## src/rtl/fnd_pkg.sv

```systemverilog
// Shared constants and helpers for the FND scan-bus decoder.
// Segment codes are active-low with bit7 = dp.
package fnd_pkg;

    localparam logic [7:0] SEG_0     = 8'hC0;
    localparam logic [7:0] SEG_1     = 8'hF9;
    localparam logic [7:0] SEG_2     = 8'hA4;
    localparam logic [7:0] SEG_3     = 8'hB0;
    localparam logic [7:0] SEG_4     = 8'h99;
    localparam logic [7:0] SEG_5     = 8'h92;
    localparam logic [7:0] SEG_6     = 8'h82;
    localparam logic [7:0] SEG_7     = 8'hF8;
    localparam logic [7:0] SEG_8     = 8'h80;
    localparam logic [7:0] SEG_9     = 8'h90;
    localparam logic [7:0] SEG_BLANK = 8'hFF;
    localparam logic [7:0] SEG_DOT   = 8'h7F;

    // Decode class of one sampled segment code
    typedef enum logic [1:0] {
        ClsNum,
        ClsBlank,
        ClsDot,
        ClsErr
    } seg_class_t;

    // Capture FSM state encoding
    typedef logic [1:0] cap_state_t;
    localparam cap_state_t StIdle   = 2'd0;
    localparam cap_state_t StSettle = 2'd1;
    localparam cap_state_t StHeld   = 2'd2;

    // True when exactly one strobe line is low
    function automatic logic strobe_valid(input logic [3:0] dig);
        logic ok;
        case (dig)
            4'b1110, 4'b1101, 4'b1011, 4'b0111: ok = 1'b1;
            default:                            ok = 1'b0;
        endcase
        return ok;
    endfunction

    // Position index of the low strobe line (only meaningful when strobe_valid)
    function automatic logic [1:0] strobe_pos(input logic [3:0] dig);
        logic [1:0] p;
        case (dig)
            4'b1101: p = 2'd1;
            4'b1011: p = 2'd2;
            4'b0111: p = 2'd3;
            default: p = 2'd0;
        endcase
        return p;
    endfunction

    // tens*10 + ones, using shifts; result is at most 99 for valid BCD
    function automatic logic [6:0] bcd_pair(input logic [3:0] tens, input logic [3:0] ones);
        logic [6:0] t;
        logic [6:0] o;
        t = {3'b000, tens};
        o = {3'b000, ones};
        return (t << 3) + (t << 1) + o;
    endfunction

endpackage

```

## src/rtl/fnd_scan_decoder_seg_decode.sv

```systemverilog
// Combinational segment-code classifier: 8-bit active-low code -> class + BCD value.
module fnd_seg_decode
    import fnd_pkg::*;
(
    input  logic [7:0]  code,
    output seg_class_t  cls,
    output logic [3:0]  bcd
);

    // Map each recognised code to its numeral, blank or dot class
    always_comb begin
        cls = ClsNum;
        bcd = 4'd0;
        case (code)
            SEG_0:     bcd = 4'd0;
            SEG_1:     bcd = 4'd1;
            SEG_2:     bcd = 4'd2;
            SEG_3:     bcd = 4'd3;
            SEG_4:     bcd = 4'd4;
            SEG_5:     bcd = 4'd5;
            SEG_6:     bcd = 4'd6;
            SEG_7:     bcd = 4'd7;
            SEG_8:     bcd = 4'd8;
            SEG_9:     bcd = 4'd9;
            SEG_BLANK: cls = ClsBlank;
            SEG_DOT:   cls = ClsDot;
            default:   cls = ClsErr;
        endcase
    end

endmodule

```

## src/rtl/fnd_scan_decoder.sv

```systemverilog
// Receive-side decoder for a multiplexed 4-digit active-low 7-seg scan bus.
// Debounces each scan step, decodes digits/dots and reports completed frames.
// Optional macro FND_SCAN_SYNC_EN adds a 2-flop input synchronizer (+2 clocks latency).
module fnd_scan_decoder
    import fnd_pkg::*;
#(
    parameter int unsigned STABLE_CYCLES  = 4,
    parameter int unsigned TIMEOUT_CYCLES = 500_000
) (
    input  logic        clk,
    input  logic        reset,
    input  logic [3:0]  fnd_digit,
    input  logic [7:0]  fnd_data,
    output logic [15:0] digit_val,
    output logic [3:0]  dot_val,
    output logic [6:0]  lo_val,
    output logic [6:0]  hi_val,
    output logic        frame_valid,
    output logic        seg_err,
    output logic        scan_lost
);

    localparam int unsigned CntW = (STABLE_CYCLES > 1) ? $clog2(STABLE_CYCLES + 1) : 1;
    localparam int unsigned ToW  = $clog2(TIMEOUT_CYCLES + 1);
    localparam logic [CntW-1:0] StableLast = CntW'(STABLE_CYCLES - 1);
    localparam logic [ToW-1:0]  ToMax      = ToW'(TIMEOUT_CYCLES);

    logic [11:0] bus;

`ifdef FND_SCAN_SYNC_EN
    logic [11:0] sync1_q;
    logic [11:0] sync2_q;

    // Two-stage synchronizer; reset to the idle (all-off) bus pattern
    always_ff @(posedge clk or negedge reset) begin
        if (!reset) begin
            sync1_q <= 12'hFFF;
            sync2_q <= 12'hFFF;
        end else begin
            sync1_q <= {fnd_digit, fnd_data};
            sync2_q <= sync1_q;
        end
    end
    assign bus = sync2_q;
`else
    assign bus = {fnd_digit, fnd_data};
`endif

    logic [3:0]  bus_dig;
    logic [7:0]  bus_seg;
    logic [1:0]  pos;
    logic        strobe_ok;
    seg_class_t  cls;
    logic [3:0]  bcd;

    assign bus_dig   = bus[11:8];
    assign bus_seg   = bus[7:0];
    assign strobe_ok = strobe_valid(bus_dig);
    assign pos       = strobe_pos(bus_dig);

    fnd_seg_decode u_seg_decode (
        .code (bus_seg),
        .cls  (cls),
        .bcd  (bcd)
    );

    logic [11:0]      prev_q, prev_d;
    cap_state_t       st_q, st_d;
    logic [CntW-1:0]  cnt_q, cnt_d;
    logic [ToW-1:0]   to_q, to_d;
    logic [3:0][3:0]  staging_q, staging_d;
    logic [3:0]       seen_q, seen_d;
    logic [15:0]      digit_q, digit_d;
    logic [3:0]       dot_q, dot_d;
    logic [6:0]       lo_q, lo_d;
    logic [6:0]       hi_q, hi_d;
    logic             fv_q, fv_d;
    logic             err_q, err_d;
    logic             lost_q, lost_d;
    logic             capture;

    // Next-state: debounce FSM, capture decode, frame assembly and timeout
    always_comb begin
        prev_d    = bus;
        st_d      = st_q;
        cnt_d     = cnt_q;
        to_d      = to_q;
        staging_d = staging_q;
        seen_d    = seen_q;
        digit_d   = digit_q;
        dot_d     = dot_q;
        lo_d      = lo_q;
        hi_d      = hi_q;
        fv_d      = 1'b0;
        err_d     = 1'b0;
        lost_d    = lost_q;
        capture   = 1'b0;

        if (bus != prev_q) begin
            if (strobe_ok) begin
                st_d  = StSettle;
                cnt_d = CntW'(1);
                if (STABLE_CYCLES == 1) begin
                    capture = 1'b1;
                end
            end else begin
                st_d  = StIdle;
                cnt_d = '0;
            end
        end else if (st_q == StSettle) begin
            if (cnt_q == StableLast) begin
                capture = 1'b1;
            end
            cnt_d = cnt_q + 1'b1;
        end

        if (capture) begin
            st_d = StHeld;
            unique case (cls)
                ClsNum: begin
                    staging_d[pos] = bcd;
                    seen_d[pos]    = 1'b1;
                    if (pos == 2'd3) begin
                        // Frame closes on pos3; publish only if pos0..pos2 were all seen
                        if (seen_q[2:0] == 3'b111) begin
                            digit_d = {bcd, staging_q[2], staging_q[1], staging_q[0]};
                            lo_d    = bcd_pair(staging_q[1], staging_q[0]);
                            hi_d    = bcd_pair(bcd, staging_q[2]);
                            fv_d    = 1'b1;
                        end
                        seen_d = '0;
                    end
                end
                ClsBlank, ClsDot: begin
                    dot_d[pos] = (cls == ClsDot);
                end
                default: begin
                    err_d = 1'b1;
                end
            endcase
        end

        // Unrecognised codes leave the timeout untouched
        if (capture && (cls != ClsErr)) begin
            to_d   = '0;
            lost_d = 1'b0;
        end else if (to_q != ToMax) begin
            to_d = to_q + 1'b1;
            if (to_d == ToMax) begin
                lost_d = 1'b1;
                seen_d = '0;
            end
        end
    end

    // State registers; bus history resets to the idle pattern
    always_ff @(posedge clk or negedge reset) begin
        if (!reset) begin
            prev_q    <= 12'hFFF;
            st_q      <= StIdle;
            cnt_q     <= '0;
            to_q      <= '0;
            staging_q <= '0;
            seen_q    <= '0;
            digit_q   <= '0;
            dot_q     <= '0;
            lo_q      <= '0;
            hi_q      <= '0;
            fv_q      <= 1'b0;
            err_q     <= 1'b0;
            lost_q    <= 1'b1;
        end else begin
            prev_q    <= prev_d;
            st_q      <= st_d;
            cnt_q     <= cnt_d;
            to_q      <= to_d;
            staging_q <= staging_d;
            seen_q    <= seen_d;
            digit_q   <= digit_d;
            dot_q     <= dot_d;
            lo_q      <= lo_d;
            hi_q      <= hi_d;
            fv_q      <= fv_d;
            err_q     <= err_d;
            lost_q    <= lost_d;
        end
    end

    assign digit_val   = digit_q;
    assign dot_val     = dot_q;
    assign lo_val      = lo_q;
    assign hi_val      = hi_q;
    assign frame_valid = fv_q;
    assign seg_err     = err_q;
    assign scan_lost   = lost_q;

endmodule

```

## config.mk

```make
export PLATFORM = asap7
export DESIGN_NAME = fnd_scan_decoder
export DESIGN_NICKNAME = d
export VERILOG_FILES = /design/src/rtl/fnd_pkg.sv /design/src/rtl/fnd_scan_decoder_seg_decode.sv /design/src/rtl/fnd_scan_decoder.sv
export SDC_FILE = /design/constraint.sdc
export NUM_CORES = 1
export LEC_CHECK = 0
export ABC_CLOCK_PERIOD_IN_PS = 770
export BUFFER_PORTS_ARGS = -buffer_cell BUFx4_ASAP7_75t_R
export CORE_MARGIN = 1
export CORE_UTILIZATION = 60
export CORNER = WC
export CTS_BUF_LIST = BUFx8_ASAP7_75t_R BUFx16f_ASAP7_75t_R
export CTS_CLUSTER_DIAMETER = 25
export DETAILED_ROUTE_END_ITERATION = 16
export GPL_TIMING_DRIVEN = 0
export PLACE_DENSITY_LB_ADDON = 0.3
export SLEW_MARGIN = 20
export SYNTH_ARGS = -nofsm -noshare
export SYNTH_HDL_FRONTEND = slang
export SYNTH_SLANG_ARGS = --single-unit
```

## constraint.sdc

```tcl
# times in ps, capacitances in fF
create_clock -name clk -period 770 [get_ports clk]
set_input_delay 154 -clock clk [delete_from_list [all_inputs] [get_ports clk]]
set_output_delay 154 -clock clk [all_outputs]
set_load 2 [all_outputs]
```

Word level (Yosys, flattened, before mapping)
Index checks and enable logic that the tools add are counted.
Widths: inputs -> output; s select.
Word-level totals
  flip-flop bits (word level): 93
  bits in latches: 0
  bits in writable memories: 0
  ROM bits: 0
  input port bits: 14
  output and inout bits: 37
  logic and storage cells: 102
  memories kept: 0
Cells by class
  add/sub/neg operators: 6
  $mul: 0
  div/mod/pow operators: 0
  $lt $le $gt $ge: 2
  equal/unequal tests: 26
  shifts and indexed selects: 0
  muxes and demuxes: 36
  bitwise operators: 1
  reductions and logical operators: 15
Operators with widths (count)
  $eq 8x8->1 const B: 11
  $mux 19: 2
  $pmux 4 s9: 1
  $mux 4: 7
  $add 19x1->19 const B: 1
  $eq 19x19->1 const B: 1
  $ne 19x19->1 const B: 1
  $bwmux 16: 1
  $mux 1: 16
  $add 7x4->7: 2
  $add 7x5->7: 2
  $eq 4x4->1 const B: 3
  $ne 12x12->1: 1
  $pmux 2 s3: 2
  $reduce_or 10->1: 1
  $demux 4 s2: 1
  $eq 8x7->1 const B: 1
  $reduce_bool 2->1: 4
  $mux 3: 2
  $reduce_and 2->1: 3
  $bwmux 4: 1
  $eq 2x1->1 const B: 2
  $eq 2x2->1 const B: 2
  $eq 4x3->1 const B: 1
  15 further kinds: 17

Depth between registers and ports, before layout
  word-level depth: 13
  gate-level depth with buffers: 13

By module
A second synthesis with hierarchy kept.
Second synthesis, totals
  cells, all modules: 479
  area, all modules: 71.034 um^2
By module, submodules not included
  fnd_scan_decoder: instances 1, cells each 436, area each 66.645 um^2, seq. area each 32.601 um^2
  fnd_seg_decode: instances 1, cells each 43, area each 4.389 um^2, seq. area each 0.000 um^2

Worst setup path after synthesis
OpenSTA, ideal clock, no wires.
  path type: in2reg
  start point: input port fnd_data[7]
  end point: register hi_q[5] (netlist: hi_val[5])
  setup time: 34.0 ps
  arrival time: 692.5 ps
  required time: 736.0 ps
  slack: 43.5 ps
  stages: 11
  path buffers: 1
  cells stage by stage: BUFx6f > INVx1 > OR5x1 > AO21x1 > NAND2x1 > INVx1 > FAx1 > FAx1 > FAx1 > XOR2x2 > OA21x2
On the way
  cells in the longest elaborated chain, start to end: 5
  elaborated cells on any way between the ends: 21
  classes of those cells: add/sub (2); eq/ne (13); mux (3); reduce/logical (3)
Ends and longest elaborated chain
  from (decl): RTL line fnd_scan_decoder.sv:13  | input logic [7:0] fnd_data,
  branches (longest 5 deep; another with $add 7x5->7)
  to (signal assigned): RTL line fnd_scan_decoder.sv:182  | hi_q <= hi_d;
  to (decl): RTL line fnd_scan_decoder.sv:76  | logic [6:0] hi_q, hi_d;
Parallel ways; which one is timed is not known.
A chain may end at the register's enable or synchronous reset.

Final worst setup path
Same ends and word-level chain as after synthesis.

==> flow_summary.json <==
{
  "status": "finished clean",
  "area_growth_pct": 20.8,
  "numCtsBuffers": 9,
  "p_leak_nw": 985,
  "yosysSeqAreaShare_pct": 48.1,
  "fin_crit_ps": 732,
  "synth_area_leaders": "DFFASRHQNx1 (48%), NAND2x1 (7.0%), OA21x2 (6.9%)",
  "wl_m4_um": 110,
  "final_cell_mix": "DFFASRHQNx1 (86), TIEHIx1 (86), INVx1 (71)",
  "max_freq_ghz": 1.37,
  "synth_cells": 458,
  "rrSetupSlack_ps": 158,
  "reg2reg_depth": 8,
  "multi_input_area_um2": 30.0,
  "ys_warn_count": 1,
  "synth_ff_type": "DFFASRHQNx1",
  "synth_seq_cells": 86,
  "fillers": 561,
  "fin_setup_tns_ps": 0,
  "fp.dieArea_um2": 159,
  "gp_congestion": 0.534,
  "syn_area_per_cell_um2": 0.148,
  "wl_m3_um": 594,
  "drt_iter0_drc": 96,
  "pin_count": 51,
  "rows": 39,
  "endpoint_kind": "flop",
  "rsz0062_at_grt": "no",
  "cts_sinks": 86,
  "cts_root_buffer": "BUFx8",
  "cp_max_fo": 9,
  "synthArstFlopShare_pct": 100,
  "seq_area_um2": 32.6,
  "maxCapViolCount": 0,
  "cts_setup_buffers": 0,
  "finalHoldViolations": 0,
  "grt_pass1_wl_um": 1870,
  "drcViolationCount": 0,
  "drive_gt1_share_pct": 31.3,
  "ctsResizeCount": 0,
  "critical_path_class": "input port to flop",
  "yosysTopAreaCell": "DFFASRHQNx1",
  "dp.cells": 671,
  "fin_crit_sh_pct": 95.0,
  "diodes": 0,
  "numPortBuffers": 50,
  "routed_via_density": 6.41,
  "power_density_nw_per_um2": 2070,
  "total_power_mw": 0.170,
  "clock_latency_ps": 76,
  "dp_hpwl_um": 840,
  "stdcell_count": 689,
  "grt_max_degree": 87,
  "slew_headroom_pct": 65.1,
  "vias": 4414,
  "cts_tree": "done",
  "htreeDepth": 3,
  "worst_slew_pin_slew_ps": 112,
  "globalRouteOverflowTotal": 0,
  "yosysTopAreaCellShare_pct": 48.1,
  "first_global_vias": 4131,
  "mappedNetlistArea_um2": 67.8,
  "ys_types": 35,
  "die_x_um": 12.6,
  "start_kind": "input port",
  "start_util_pct": 60.8,
  "hold_class": "input port to asynchronous set/reset pin",
  "ir_drop_mv": 1.23,
  "cts.clk_slew.worst_paths_ps": 24,
  "drv_slew": 0,
  "worstPathRequired_ps": 816,
  "fin_nets": 627,
  "core_area_um2": 111,
  "crit_arrival_ps": 777,
  "m2_length_um": 372,
  "cts_buffer_depth": 2,
  "drtPass1Iterations": 2,
  "wl_um": 1110,
  "r2r-end": "to_q[18]",
  "skew_ps": 4.90,
  "postRouteAntennaNets": 0,
  "dieHeight_um": 12.6,
  "cts_hold_buffers": 0,
  "reg2reg_from": "to_q[0]",
  "setup-violations-final": 0,
  "grtUsageTotal_pct": 8.80,
  "wire_per_inst_um": 1.61
}
report_power, final:
| part | switching (mW) | internal (mW) | total [mW] | leakage, nW |
|---|---|---|---|---|
| registers | 0.000661 | 0.0756 | 0.0765 | 213 |
| logic | 0.00941 | 0.00623 | 0.0164 | 729 |
| clock network | 0.0365 | 0.0401 | 0.0767 | 42.3 |
| total | 0.0466 | 0.122 | 0.170 | 985 |
worst max-delay path: stages:
cell and delay [ps]:
BUFx4 30, BUFx6f 30, INVx1 29, OR5x1 80, AO21x1 45, NAND2x1 50, INVx1 38, FAx1 104
FAx1 78, FAx1 48, XOR2x2 59, OA21x2 31
cell usage after synthesis, types with 9 or more instances:
master        n
AND2x2       19
AND3x1       20
AND4x1       12
AO21x1       12
BUFx2        10
DFFASRHQNx1  86
INVx1        71
NAND2x1      54
OA21x2       46
OAI21x1       9
OR3x1        20
OR4x1        13
XNOR2x2      18
XOR2x2       10
layout make-up:
cell class / instances / area share (%)
multi-input combinational: 282 / 36.7
timing repair buffer: 52 / 7.04
inverter: 71 / 3.80
clock buffer: 11 / 2.35
sequential: 86 / 39.8
clock inverter: 5 / 0.481
buffer: 18 / 2.39
tap: 78 / 2.78
tie: 86 / 4.60
per-layer routing:
| layer | global-route usage, % | part of all wire [%] |
|---|---|---|
| M7 | 0 | 0 |
| M6 | 0 | 0 |
| M5 | 2.85 | 2.8 |
| M4 | 2.34 | 9.9 |
| M3 | 18.4 | 54 |
| M2 | 19.5 | 34 |
through the flow:
| stage | hold WS [ps] | setup slack (ps) | instance area [um2] | utilization [%] |
|---|---|---|---|---|
| 6_report | 82.6 | 38.4 | 81.8 | 73.4 |
| 5_1_grt | 79.7 | 16.4 | 81.8 | 73.4 |
| 4_1_cts | 84.8 | 37.6 | 81.2 | 72.8 |
| 3_5_place_dp | 85.0 | -42.5 | 78.9 | 70.8 |
| 3_3_place_gp | 83.3 | -39.2 | 78.8 | 70.7 |
| 2_1_floorplan | 79.9 | 43.5 | 71.5 | - |
worst max path at each step:
stage / startpoint / end / slack (ps)
2_1_floorplan: fnd_data[7] / hi_val[5] / 43
3_3_place_gp: fnd_data[7] / hi_val[5] / -39
3_5_place_dp: fnd_data[7] / hi_val[5] / -43
4_1_cts: fnd_data[7] / hi_val[5] / 38
5_1_grt: fnd_data[7] / hi_val[5] / 16
6_report: fnd_data[7] / hi_val[5] / 38
flip-flops by register name (all words and copies together) (netlist names):
register	flops
seen_q	3
seg_err	1
scan_lost	1
st_q	2
frame_valid	1
staging_q	12
prev_q	12
lo_val	6
dot_val	4
cnt_q	3
to_q	19
digit_val	16
hi_val	6
logic make-up (layout without fill, tap and decap cells):
family	Yosys count	count (layout)	synth area share, %
flops	86	86	48.1
compound gates	79	79	12.2
simple gates	165	165	22.7
fa+ha+maj	8	8	2.30
buf+inv	89	157	7.47
xor+xnor	30	30	7.14
other cells	1	86	0.0646
(Power assumes the default switching activity.)
